===== src/rtl/apb_req_arbiter.sv =====
// apb_req_arbiter: round-robin arbiter for NREQ local requesters that turns
// each accepted command into one APB transfer (IDLE -> SETUP -> ACCESS) and
// is the sole driver of the APB master signals. All outputs are registered.
// Optional build macro APB_ARB_PREADY_EN adds a pready input so the slave can
// stretch ACCESS with wait states; without it ACCESS is always one cycle.
module apb_req_arbiter #(
   parameter int NREQ   = 2,
   parameter int ADDR_W = 8,
   parameter int DATA_W = 8
) (
   input  logic                   pclk,
   input  logic                   presetn,
   input  logic [NREQ-1:0]        req,
   input  logic [NREQ-1:0]        req_write,
   input  logic [NREQ*ADDR_W-1:0] req_addr,
   input  logic [NREQ*DATA_W-1:0] req_wdata,
   output logic [NREQ-1:0]        gnt,
   output logic [NREQ-1:0]        done,
   output logic [DATA_W-1:0]      rdata,
   output logic                   psel,
   output logic                   penable,
   output logic                   pwrite,
   output logic [ADDR_W-1:0]      paddr,
   output logic [DATA_W-1:0]      pwdata,
   input  logic [DATA_W-1:0]      prdata
`ifdef APB_ARB_PREADY_EN
   ,
   input  logic                   pready
`endif
);

   localparam int IDX_W = (NREQ > 1) ? $clog2(NREQ) : 1;

   typedef enum logic [1:0] {
      ST_IDLE   = 2'd0,
      ST_SETUP  = 2'd1,
      ST_ACCESS = 2'd2
   } state_t;

   state_t            state;
   logic [IDX_W-1:0]  last;        // most recent winner; also owner of the in-flight transfer
   logic [IDX_W-1:0]  win_idx;
   logic              win_found;
   logic [IDX_W-1:0]  scan_idx;
   logic              access_end;
   logic              accept;
   logic [ADDR_W-1:0] addr_arr  [NREQ];
   logic [DATA_W-1:0] wdata_arr [NREQ];

   // Unpack the per-requester address/data buses for indexed selection.
   for (genvar g = 0; g < NREQ; g++) begin : g_unpack
      assign addr_arr[g]  = req_addr[g*ADDR_W +: ADDR_W];
      assign wdata_arr[g] = req_wdata[g*DATA_W +: DATA_W];
   end

`ifdef APB_ARB_PREADY_EN
   assign access_end = pready;
`else
   assign access_end = 1'b1;
`endif

   // Round-robin search starting one past the last winner, wrapping at NREQ.
   always_comb begin
      win_idx   = last;
      win_found = 1'b0;
      scan_idx  = last;
      for (int k = 0; k < NREQ; k++) begin
         if (scan_idx == IDX_W'(NREQ - 1)) begin
            scan_idx = '0;
         end else begin
            scan_idx = scan_idx + IDX_W'(1);
         end
         if (!win_found && req[scan_idx]) begin
            win_found = 1'b1;
            win_idx   = scan_idx;
         end
      end
   end

   // A command is taken from IDLE, or straight from the completing ACCESS edge.
   assign accept = win_found &&
                   ((state == ST_IDLE) || ((state == ST_ACCESS) && access_end));

   // APB sequencer: state and every output are registered here.
   always_ff @(posedge pclk or negedge presetn) begin
      if (!presetn) begin
         state   <= ST_IDLE;
         psel    <= 1'b0;
         penable <= 1'b0;
         pwrite  <= 1'b0;
         paddr   <= '0;
         pwdata  <= '0;
         gnt     <= '0;
         done    <= '0;
         rdata   <= '0;
         last    <= IDX_W'(NREQ - 1);
      end else begin
         gnt  <= '0;
         done <= '0;
         case (state)
            ST_IDLE: begin
            end
            ST_SETUP: begin
               state   <= ST_ACCESS;
               penable <= 1'b1;
            end
            ST_ACCESS: begin
               // Without pready the slave has no wait states; otherwise hold
               // everything until it signals completion.
               if (access_end) begin
                  if (!pwrite) begin
                     rdata <= prdata;
                  end
                  done[last] <= 1'b1;
                  state      <= ST_IDLE;
                  psel       <= 1'b0;
                  penable    <= 1'b0;
               end
            end
            default: begin
               state   <= ST_IDLE;
               psel    <= 1'b0;
               penable <= 1'b0;
            end
         endcase
         // A new acceptance overrides the return to IDLE (back-to-back keeps psel high).
         if (accept) begin
            state         <= ST_SETUP;
            psel          <= 1'b1;
            penable       <= 1'b0;
            pwrite        <= req_write[win_idx];
            paddr         <= addr_arr[win_idx];
            pwdata        <= wdata_arr[win_idx];
            gnt[win_idx]  <= 1'b1;
            last          <= win_idx;
         end
      end
   end

endmodule


===== config.mk =====
export PLATFORM = asap7
export DESIGN_NAME = apb_req_arbiter
export DESIGN_NICKNAME = d
export VERILOG_FILES = /design/src/rtl/apb_req_arbiter.sv
export SDC_FILE = /design/constraint.sdc
export NUM_CORES = 1
export LEC_CHECK = 0
export ABC_AREA = 1
export BUFFER_PORTS_ARGS = -buffer_cell BUFx4_ASAP7_75t_R
export CORE_ASPECT_RATIO = 1.4
export CORE_MARGIN = 2
export CORE_UTILIZATION = 35
export CORNER = WC
export DETAILED_ROUTE_END_ITERATION = 8
export GPL_TIMING_DRIVEN = 0
export SYNTH_ARGS = -nofsm -noshare
export SYNTH_HDL_FRONTEND = slang
export SYNTH_SLANG_ARGS = --single-unit

===== constraint.sdc =====
# times in ps, capacitances in fF
create_clock -name pclk -period 330 [get_ports pclk]
set_input_delay 33 -clock pclk [delete_from_list [all_inputs] [get_ports pclk]]
set_output_delay 33 -clock pclk [all_outputs]
set_load 5 [all_outputs]

==> results of run 1 <==
==> per-stage QoR <==
stage               setup TNS, ps  cell area, um^2
floorplan                       0            27.31
global placement                0            37.22
detailed placement              0            37.22
CTS                             0            41.33
global route               -16.68            42.01
finish                          0            42.01
==> power breakdown <==
| group | internal (uW) | total [uW] | switching, uW |
|---|---|---|---|
| Sequential | 114 | 132 | 17.6 |
| Clock | 23.3 | 54.0 | 30.7 |
| Combinational | 86.5 | 189 | 102 |
| Total | 224 | 374 | 150 |
==> sequential cells by signal, indices dropped and copies added (netlist names) <==
| signal | count |
|---|---|
| pwrite | 1 |
| done | 2 |
| rdata | 8 |
| gnt | 2 |
| state | 1 |
| penable | 1 |
| paddr | 8 |
| last | 1 |
| pwdata | 8 |
| psel | 1 |
==> worst min path at each step <==
stage                        from   endpoint  slack (ps)
floorplan                 presetn       last         -10
global placement          presetn     gnt[1]          66
detailed placement        presetn   paddr[3]          66
CTS                 req_wdata[10]  pwdata[2]          13
global route        req_wdata[10]  pwdata[2]          10
finish              req_wdata[10]  pwdata[2]          16
==> cells in the mapped netlist <==
cell type / n / area [um^2]
AOI21x1: 34 / 3.966
DFFASRHQNx1: 33 / 12.51
NAND2x1: 33 / 2.887
INVx1: 32 / 1.400
NAND2x2: 10 / 1.458
OAI21x1: 8 / 0.9331
BUFx6f: 5 / 0.7290
AND3x1: 3 / 0.2624
INVx2: 3 / 0.1750
AOI211x1: 2 / 0.3499
BUFx12f: 2 / 0.5249
BUFx2: 2 / 0.1458
AND2x2: 1 / 0.08748
AO21x1: 1 / 0.08748
BUFx3: 1 / 0.08748
INVx3: 1 / 0.07290
NOR2x1: 1 / 0.08748
OA21x2: 1 / 0.1021
TIEHIx1: 1 / 0.04374
==> layout make-up <==
| type | count | area share (%) |
|---|---|---|
| Sequential cell | 33 | 29.78 |
| Timing Repair Buffer | 131 | 28.05 |
| Multi-Input combinational cell | 94 | 24.33 |
| Tap cell | 74 | 5.137 |
| Inverter | 36 | 3.922 |
| Buffer | 10 | 3.714 |
| Tie cell | 33 | 3.436 |
| Clock buffer | 7 | 1.458 |
| Clock inverter | 1 | 0.1736 |
==> per-layer routing <==
layer | global-route usage [%] | vias up | routed length, um
M7 | 0 | - | 0
M1 | - | 832 | -
M6 | 0 | 0 | 0
M4 | 2.734 | 42 | 59
M3 | 10.06 | 99 | 295
M2 | 8.842 | 1053 | 214
M5 | 2.357 | 0 | 48
==> worst reg2reg max path: stages, from the launching register on <==
cell and delay, ps:
DFFASRHQNx1 111, BUFx3 40, AOI211x1 26, BUFx6f 43
BUFx12f 35, AOI21x1 24, NAND2x2 17
==> what timing repair did <==
item | in CTS | in global routing
resized for setup | 0 | 2
endpoints found under the hold margin | 58 | 0
hold buffers | 47 | 0
setup buffers | 0 | 8
endpoints found under the setup margin | 0 | 11
==> kinds of logic after synthesis <==
family | Yosys count | synth area share (%)
other | 1 | 0.1688
buffers and inverters | 46 | 12.10
AND/OR/NAND/NOR | 48 | 18.46
flip-flops | 33 | 48.28
AO/OA/AOI/OAI | 46 | 20.99
==> results.toml, run 1 <==
[sta]
fin_crit_ps = 323.8
finalHoldViolCount = 0
slew_headroom_pct = 30.99
worst_pin_slew_ps = 220.8
whs_ps = 16.16
finalSetupViolCount = 0
finClkSkew_ps = 7.078
fmax_ghz = 3.088
fin_crit_sh_pct = 98.13
slew_violations = 0
final.setup.worst_slack_ps = 6.180
rsz0062_at_grt = "true"

[die]
start_util_pct = 36.11
fp.dieH_um = 14.18
fp.coreArea_um2 = 71.75
die_area_um2 = 159.8
fp-row-count = 37
die_w_um = 11.27
ioPinCount = 77

[clocking]
insertion_delay_ps = 77
tritoncts = "built"
cts-root-buf = "BUFx2"
h-tree-depth = 2
clk_pin_slew_ps = 49
cts_buffer_depth = 2
numCtsBuffers = 5
cts_sinks = 33

[finish]
syn_to_final_growth_pct = 62.13
mostFrequentLayoutCells = "BUFx4, BUFx2, AOI21x1"
multi_input_area_um2 = 10.22
final_common_cell = "BUFx4"
nets = 390
layout-drive-gt1-share_pct = 47.83
fillCellCount = 412
antenna_cells = 0
regArea_um2 = 12.51
utilization_pct = 58.55
fin_cells = 419

[worst_setup_path]
worstPathArrival_ps = 373
worstSetupPathDepth = 6
r2r-end = "paddr[0]"
reg2reg_depth = 6
endpoint = "paddr[0]"
cp-start-kind = "register"
crit_start = "last"
path_max_fanout = 10
crit_path_cell_trace = "BUFx3, AOI211x1, BUFx6f, BUFx12f, AOI21x1, NAND2x2"
r2r-start = "last"
cp-end-kind = "register"
crit_family = "buffers and inverters"
slowest_stage = "DFFASRHQNx1"
critPathMaxStageDelay_ps = 111
worst-r2r-setup-slack_ps = 6
critPathRequiredTime_ps = 379
path_buf_inv = 3
critical_path_class = "reg2reg"

[job]
drv_cap = 0

[placement]
gp_congestion = 0.5292
pre_cts_slack_ps = 9.658
placed_cells = 356
io_buffer_count = 76
dp.final_hpwl_um = 481.4

[routing]
drtAntennaViolNets = 0
drc = 0
drt_iter0_drc = 27
first_pass_iters = 2
wire_per_inst_um = 1.473
vias_per_cell = 4.835
num_vias = 2026
wirelength_um = 617

[synth]
syn_inst = 174
yosys_warnings = 1
synth_cell_types = 19
syn_area_um2 = 25.91
yosysSeqAreaShare_pct = 48.28
syn_area_per_cell_um2 = 0.1489
synth_seq_cells = 33

[global_route]
grt_start_max_net_pins = 33
grt_pass1_wl_um = 982
first_global_vias = 1993
grt_util_all_layers_pct = 4.898
overflow = 0

[power]
p_per_area_nw_per_um2 = 8915
p_total_uw = 374.5
peakVddDrop_mv = 1.949
p_leak_uw = 0.4465

[worst_hold_path]
hp-class = "in2reg"
min_path_cells = 4

[outcome]
status = "finished clean"
Note: power is estimated with default switching activity, not from simulation.
==> inputs of run 2 (changes only) <==
--- a/config.mk
+++ b/config.mk
@@ -8,11 +8,13 @@
 export ABC_AREA = 1
 export BUFFER_PORTS_ARGS = -buffer_cell BUFx4_ASAP7_75t_R
 export CORE_ASPECT_RATIO = 1.4
-export CORE_MARGIN = 2
+export CORE_MARGIN = 1
 export CORE_UTILIZATION = 35
 export CORNER = WC
 export DETAILED_ROUTE_END_ITERATION = 8
+export GPL_ROUTABILITY_DRIVEN = 1
 export GPL_TIMING_DRIVEN = 0
+export SLEW_MARGIN = 20
 export SYNTH_ARGS = -nofsm -noshare
 export SYNTH_HDL_FRONTEND = slang
 export SYNTH_SLANG_ARGS = --single-unit
==> run 2 against run 1 <==
Non-clock buffer count decreased by 9. Combinational power shrank 3%. Sequential cell count stayed put. Die area shrank 29%. Critical path depth is the same. Clock-buffer cell count is the same. Routed wire length fell by 12%. Highest routed layer unchanged.
==> results.toml, run 2 (synthesis gave the netlist of run 1 again) <==
[outcome]
status = "finished clean"

[clocking]
insertion_delay_ps = 76
tritoncts = "built"
numCtsBuffers = 5
clk_pin_slew_ps = 44
cts_sinks = 33
cts_buffer_depth = 2
cts-root-buf = "BUFx2"
h-tree-depth = 2

[routing]
drt_iter0_drc = 10
first_pass_iters = 2
vias_per_cell = 4.841
drtAntennaViolNets = 0
num_vias = 1980
wirelength_um = 541
wire_per_inst_um = 1.323
drc = 0

[die]
fp.coreArea_um2 = 72.29
die_w_um = 9.271
fp.dieH_um = 12.18
start_util_pct = 35.84
ioPinCount = 77
fp-row-count = 37
die_area_um2 = 112.9

[sta]
finClkSkew_ps = 6.650
fin_crit_sh_pct = 95.52
fin_crit_ps = 315.2
fmax_ghz = 3.173
slew_violations = 0
finalSetupViolCount = 0
slew_headroom_pct = 31.06
finalHoldViolCount = 0
rsz0062_at_grt = "false"
timing.setup.tns_ps = 0
worst_pin_slew_ps = 220.6

[worst_setup_path]
critPathMaxStageDelay_ps = 99
cp-end-kind = "register"
crit_path_cell_trace = "BUFx6f, BUFx2, AOI21x1, AOI21x1, NAND2x1, BUFx2"
crit_family = "buffers and inverters"
slowest_stage = "DFFASRHQNx1"
worstPathArrival_ps = 365
path_max_fanout = 10
cp-start-kind = "register"
path_buf_inv = 3
critical_path_class = "reg2reg"
critPathRequiredTime_ps = 380

[global_route]
grt_util_all_layers_pct = 6.615
first_global_vias = 2071
grt_pass1_wl_um = 950
grt_start_max_net_pins = 33
overflow = 0

[worst_hold_path]
hp-class = "in2async"

[finish]
syn_to_final_growth_pct = 58.81
top_regs = "paddr: 8 flops, pwdata: 8 flops, rdata: 8 flops"
mostFrequentLayoutCells = "BUFx4, BUFx2, AOI21x1"
layout-drive-gt1-share_pct = 46.27
nets = 381
fin_cells = 409
antenna_cells = 0
utilization_pct = 56.92
final_common_cell = "BUFx4"

[power]
p_leak_uw = 0.4238
peakVddDrop_mv = 1.961
p_per_area_nw_per_um2 = 8909

[placement]
placed_cells = 356
io_buffer_count = 76
gp_congestion = 0.5019
dp.final_hpwl_um = 405.1

[job]
drv_cap = 0
run 2: changes by cell type in the layout (fill, tap and decap cells not counted), sizes merged:
cell	before	now
BUF	148	139
INV	37	36
run 2: worst register-to-register path, stage delays in order, from the launching register on:
cell,delay (ps)
DFFASRHQNx1,99
BUFx6f,36
BUFx2,59
AOI21x1,31
AOI21x1,20
NAND2x1,17
BUFx2,27
run 2: metal layers:
layer  wire length (um)  part of all wire (%)  track usage (%)  vias to the layer above
M7                    0                     0                0                        -
M6                    0                     0                0                        0
M5                   33                   6.1            3.262                        0
M4                   52                   9.6            3.475                       42
M3                  281                    52            13.40                       97
M2                  173                    32            12.39                     1028
M1                    -                     -                -                      813
run 2: layout make-up:
cell class / count / area, um^2
fill: 417 / 31.14
sequential: 33 / 12.51
timing repair buffer: 123 / 11.18
multi-input combinational: 94 / 10.22
tap: 74 / 2.158
inverter: 36 / 1.648
tie: 33 / 1.443
buffer: 9 / 1.371
clock buffer: 7 / 0.6124
run 2: where the power goes:
part / switching, uW / internal, uW / total, uW / leakage [uW]
clock network: 28.9 / 22.3 / 51.2 / 0.00896
logic: 100 / 83.2 / 184 / 0.338
registers: 17.5 / 114 / 132 / 0.0763
run 2: final timing paths:
path,from,end,slack [ps],cells after the start
max reg2reg,state[0],pwdata[0],15,6
min reg2reg,rdata[7],rdata[7],80,1
max,state[0],pwdata[0],15,6
max in group asynchronous,presetn,rdata[5],178,5
min in group pclk,req_addr[0],paddr[0],18,4
min,presetn,last,6,4
run 2: repair_timing:
item                       CTS  global route
setup endpoints to repair    2             3
gates resized for setup      0             1
hold buffers                46             0
hold endpoints to repair    58             0
setup buffers                1             0
pin swaps                    0             0
run 2: through the flow:
step / total power, uW / cell area, um^2 / hold slack, ps / setup WS [ps]
after floorplan: 244.4 / 27.31 / -9.842 / 7.604
after global placement: 308.2 / 37.22 / 66.72 / 4.189
after detailed placement: 309.4 / 37.22 / 67.05 / 3.241
after CTS: 371.4 / 41.12 / 1.243 / 11.08
after global routing: 382.3 / 41.14 / 0.3237 / 4.005
final: 366.6 / 41.14 / 5.725 / 14.79
==> inputs of run 3 (changes only) <==
--- a/config.mk
+++ b/config.mk
@@ -5,7 +5,6 @@
 export SDC_FILE = /design/constraint.sdc
 export NUM_CORES = 1
 export LEC_CHECK = 0
-export ABC_AREA = 1
 export BUFFER_PORTS_ARGS = -buffer_cell BUFx4_ASAP7_75t_R
 export CORE_ASPECT_RATIO = 1.4
 export CORE_MARGIN = 1
==> run 3 against run 2 <==
Die area is 17% lower. Global-route usage is 0.45 points higher. Critical path type unchanged. Utilization is 3.7 points higher. Critical endpoint is now paddr[2]. Register-to-register slack worse by 8 ps. Routed wire length is 3.0% lower. Non-clock buffer count is 20 lower. Sequential cell count stayed put. Clock-buffer cell count is 1 higher.
==> results.toml, run 3 <==
[synth]
synth_top_area_cell = "DFFASRHQNx1"
syn_area_per_cell_um2 = 0.1706
synth_top_area_share_pct = 60.59
yosysSeqAreaShare_pct = 60.59
synthTopCellsByArea = "DFFASRHQNx1, AO222x2, INVx1"
syn_area_um2 = 20.65
ys.flop_type = "DFFASRHQNx1"
async_flop_share_pct = 100.0
synth.most_common_cell = "INVx1"
syn_inst = 121
yosys_warnings = 1
synth_cell_types = 19
synthTopCellsByCount = "INVx1, DFFASRHQNx1, AO222x2"
synth_seq_cells = 33

[global_route]
overflow = 0
first_global_vias = 1776
grt_util_all_layers_pct = 7.067
grt_start_max_net_pins = 33
grt_pass1_wl_um = 821

[clocking]
cts_buffer_depth = 2
insertion_delay_ps = 75
h-tree-depth = 2
clk_pin_slew_ps = 46
cts-root-buf = "BUFx2"
tritoncts = "built"
numCtsBuffers = 5
cts_sinks = 33

[routing]
wire_per_inst_um = 1.591
wirelength_um = 525
num_vias = 1754
wl_m3_um = 267
drtAntennaViolNets = 0
vias_per_cell = 5.315
drt_iter0_drc = 28
wl_m2_um = 169
wl_m4_um = 62
first_pass_iters = 3
drc = 0

[placement]
gp_congestion = 0.5330
io_buffer_count = 76
dp.final_hpwl_um = 397.1

[worst_setup_path]
cp-start-kind = "register"
worstPathArrival_ps = 392
critical_path_class = "reg2reg"
critPathRequiredTime_ps = 399
path_max_fanout = 10
cp-end-kind = "register"

[sta]
timing.setup.tns_ps = 0
fin_crit_sh_pct = 98.03
finClkSkew_ps = 6.676
slew_headroom_pct = 31.57
finalHoldViolCount = 0
finalSetupViolCount = 0
fin_crit_ps = 323.5
fmax_ghz = 3.091
rsz0062_at_grt = "false"
slew_violations = 0
worst_pin_slew_ps = 219.0

[finish]
nets = 309
top_regs = "paddr: 8 flops, pwdata: 8 flops, rdata: 8 flops"
layout-drive-gt1-share_pct = 54.55
syn_to_final_growth_pct = 68.08
mostFrequentLayoutCells = "BUFx4, INVx1, BUFx2, DFFASRHQNx1, TIEHIx1"
utilization_pct = 60.61
final_common_cell = "BUFx4"
antenna_cells = 0

[power]
p_per_area_nw_per_um2 = 10340
p_leak_uw = 0.3588
peakVddDrop_mv = 1.980

[die]
die_w_um = 8.491
die_area_um2 = 94.14
fp.dieH_um = 11.09
ioPinCount = 77
fp.coreArea_um2 = 57.26
fp-row-count = 33
start_util_pct = 36.06

[job]
drv_cap = 0

[worst_hold_path]
hp-class = "in2reg"

[outcome]
status = "finished clean"
run 3: path summary, 6_finish.rpt:
| check | startpoint | to | slack [ps] | cells past startpoint |
|---|---|---|---|---|
| min in group asynchronous | presetn | last | 27 | 5 |
| hold reg to reg | psel | psel | 100 | 2 |
| setup / recovery | last | paddr[2] | 7 | 4 |
| hold / removal | req_addr[8] | paddr[0] | 6 | 2 |
| setup reg to reg | last | paddr[2] | 7 | 4 |
| max in group asynchronous | presetn | paddr[2] | 153 | 6 |
run 3: critical path: stages, from the launching register on:
cell and delay [ps]:
DFFASRHQNx1 117, OA211x2 63, BUFx6f 33, BUFx4f 37, AO222x2 65
run 3: through the flow:
step | total power, uW | setup WS [ps] | hold slack [ps] | std cells | area, um^2
3_3_place_gp | 286.8 | 5.637 | 64.69 | 295 | 31.73
3_5_place_dp | 288.1 | 2.791 | 64.32 | 295 | 31.73
5_1_grt | 370.6 | 0.9248 | 0.03027 | 330 | 34.70
4_1_cts | 357.2 | 0.2861 | 3.025 | 309 | 33.15
2_1_floorplan | 224.8 | 20.00 | -9.842 | 153 | 22.05
6_report | 359.0 | 6.517 | 6.068 | 330 | 34.70
run 3: area by class of cell:
type	count	area [um^2]
tie cells	33	1.443
inverters	36	1.648
plain buffers	9	1.152
clock buffers	8	0.9185
repair buffers	103	9.725
flip-flops and latches	33	12.51
well taps	66	1.925
multi-input cells	42	5.380
fillers	313	22.56
run 3: repair_timing:
action,4_1_cts,5_1_grt
setup buffers,2,2
pin swaps,1,0
setup endpoints to repair,10,11
resized for setup,2,1
hold buffers,4,19
hold endpoints to repair,33,14
run 3: cell families (layout without fill, tap and decap cells):
group           count (synthesis)  after routing  share of synthesized area (%)
compound gates                 30             30                          20.41
buf+inv                        45            156                          13.14
flops                          33             33                          60.59
other cells                     1             33                         0.2119
simple gates                   12             12                          5.650
run 3: where the power goes:
group          internal, uW  switching, uW  total (uW)  leakage (uW)
clock network          37.8           29.3        67.2        0.0156
registers               114           7.99         122        0.0760
logic                  80.4           89.5         170         0.267
total                   232            127         359         0.359
run 3: routing by layer:
layer  vias up  share of wire, %  global-route usage [%]
M7           -                 0                       0
M6           0                 0                       0
M5           0               4.8                   2.760
M4          37                12                   4.487
M3         116                51                   14.12
M2         932                32                   13.46
M1         669                 -                       -
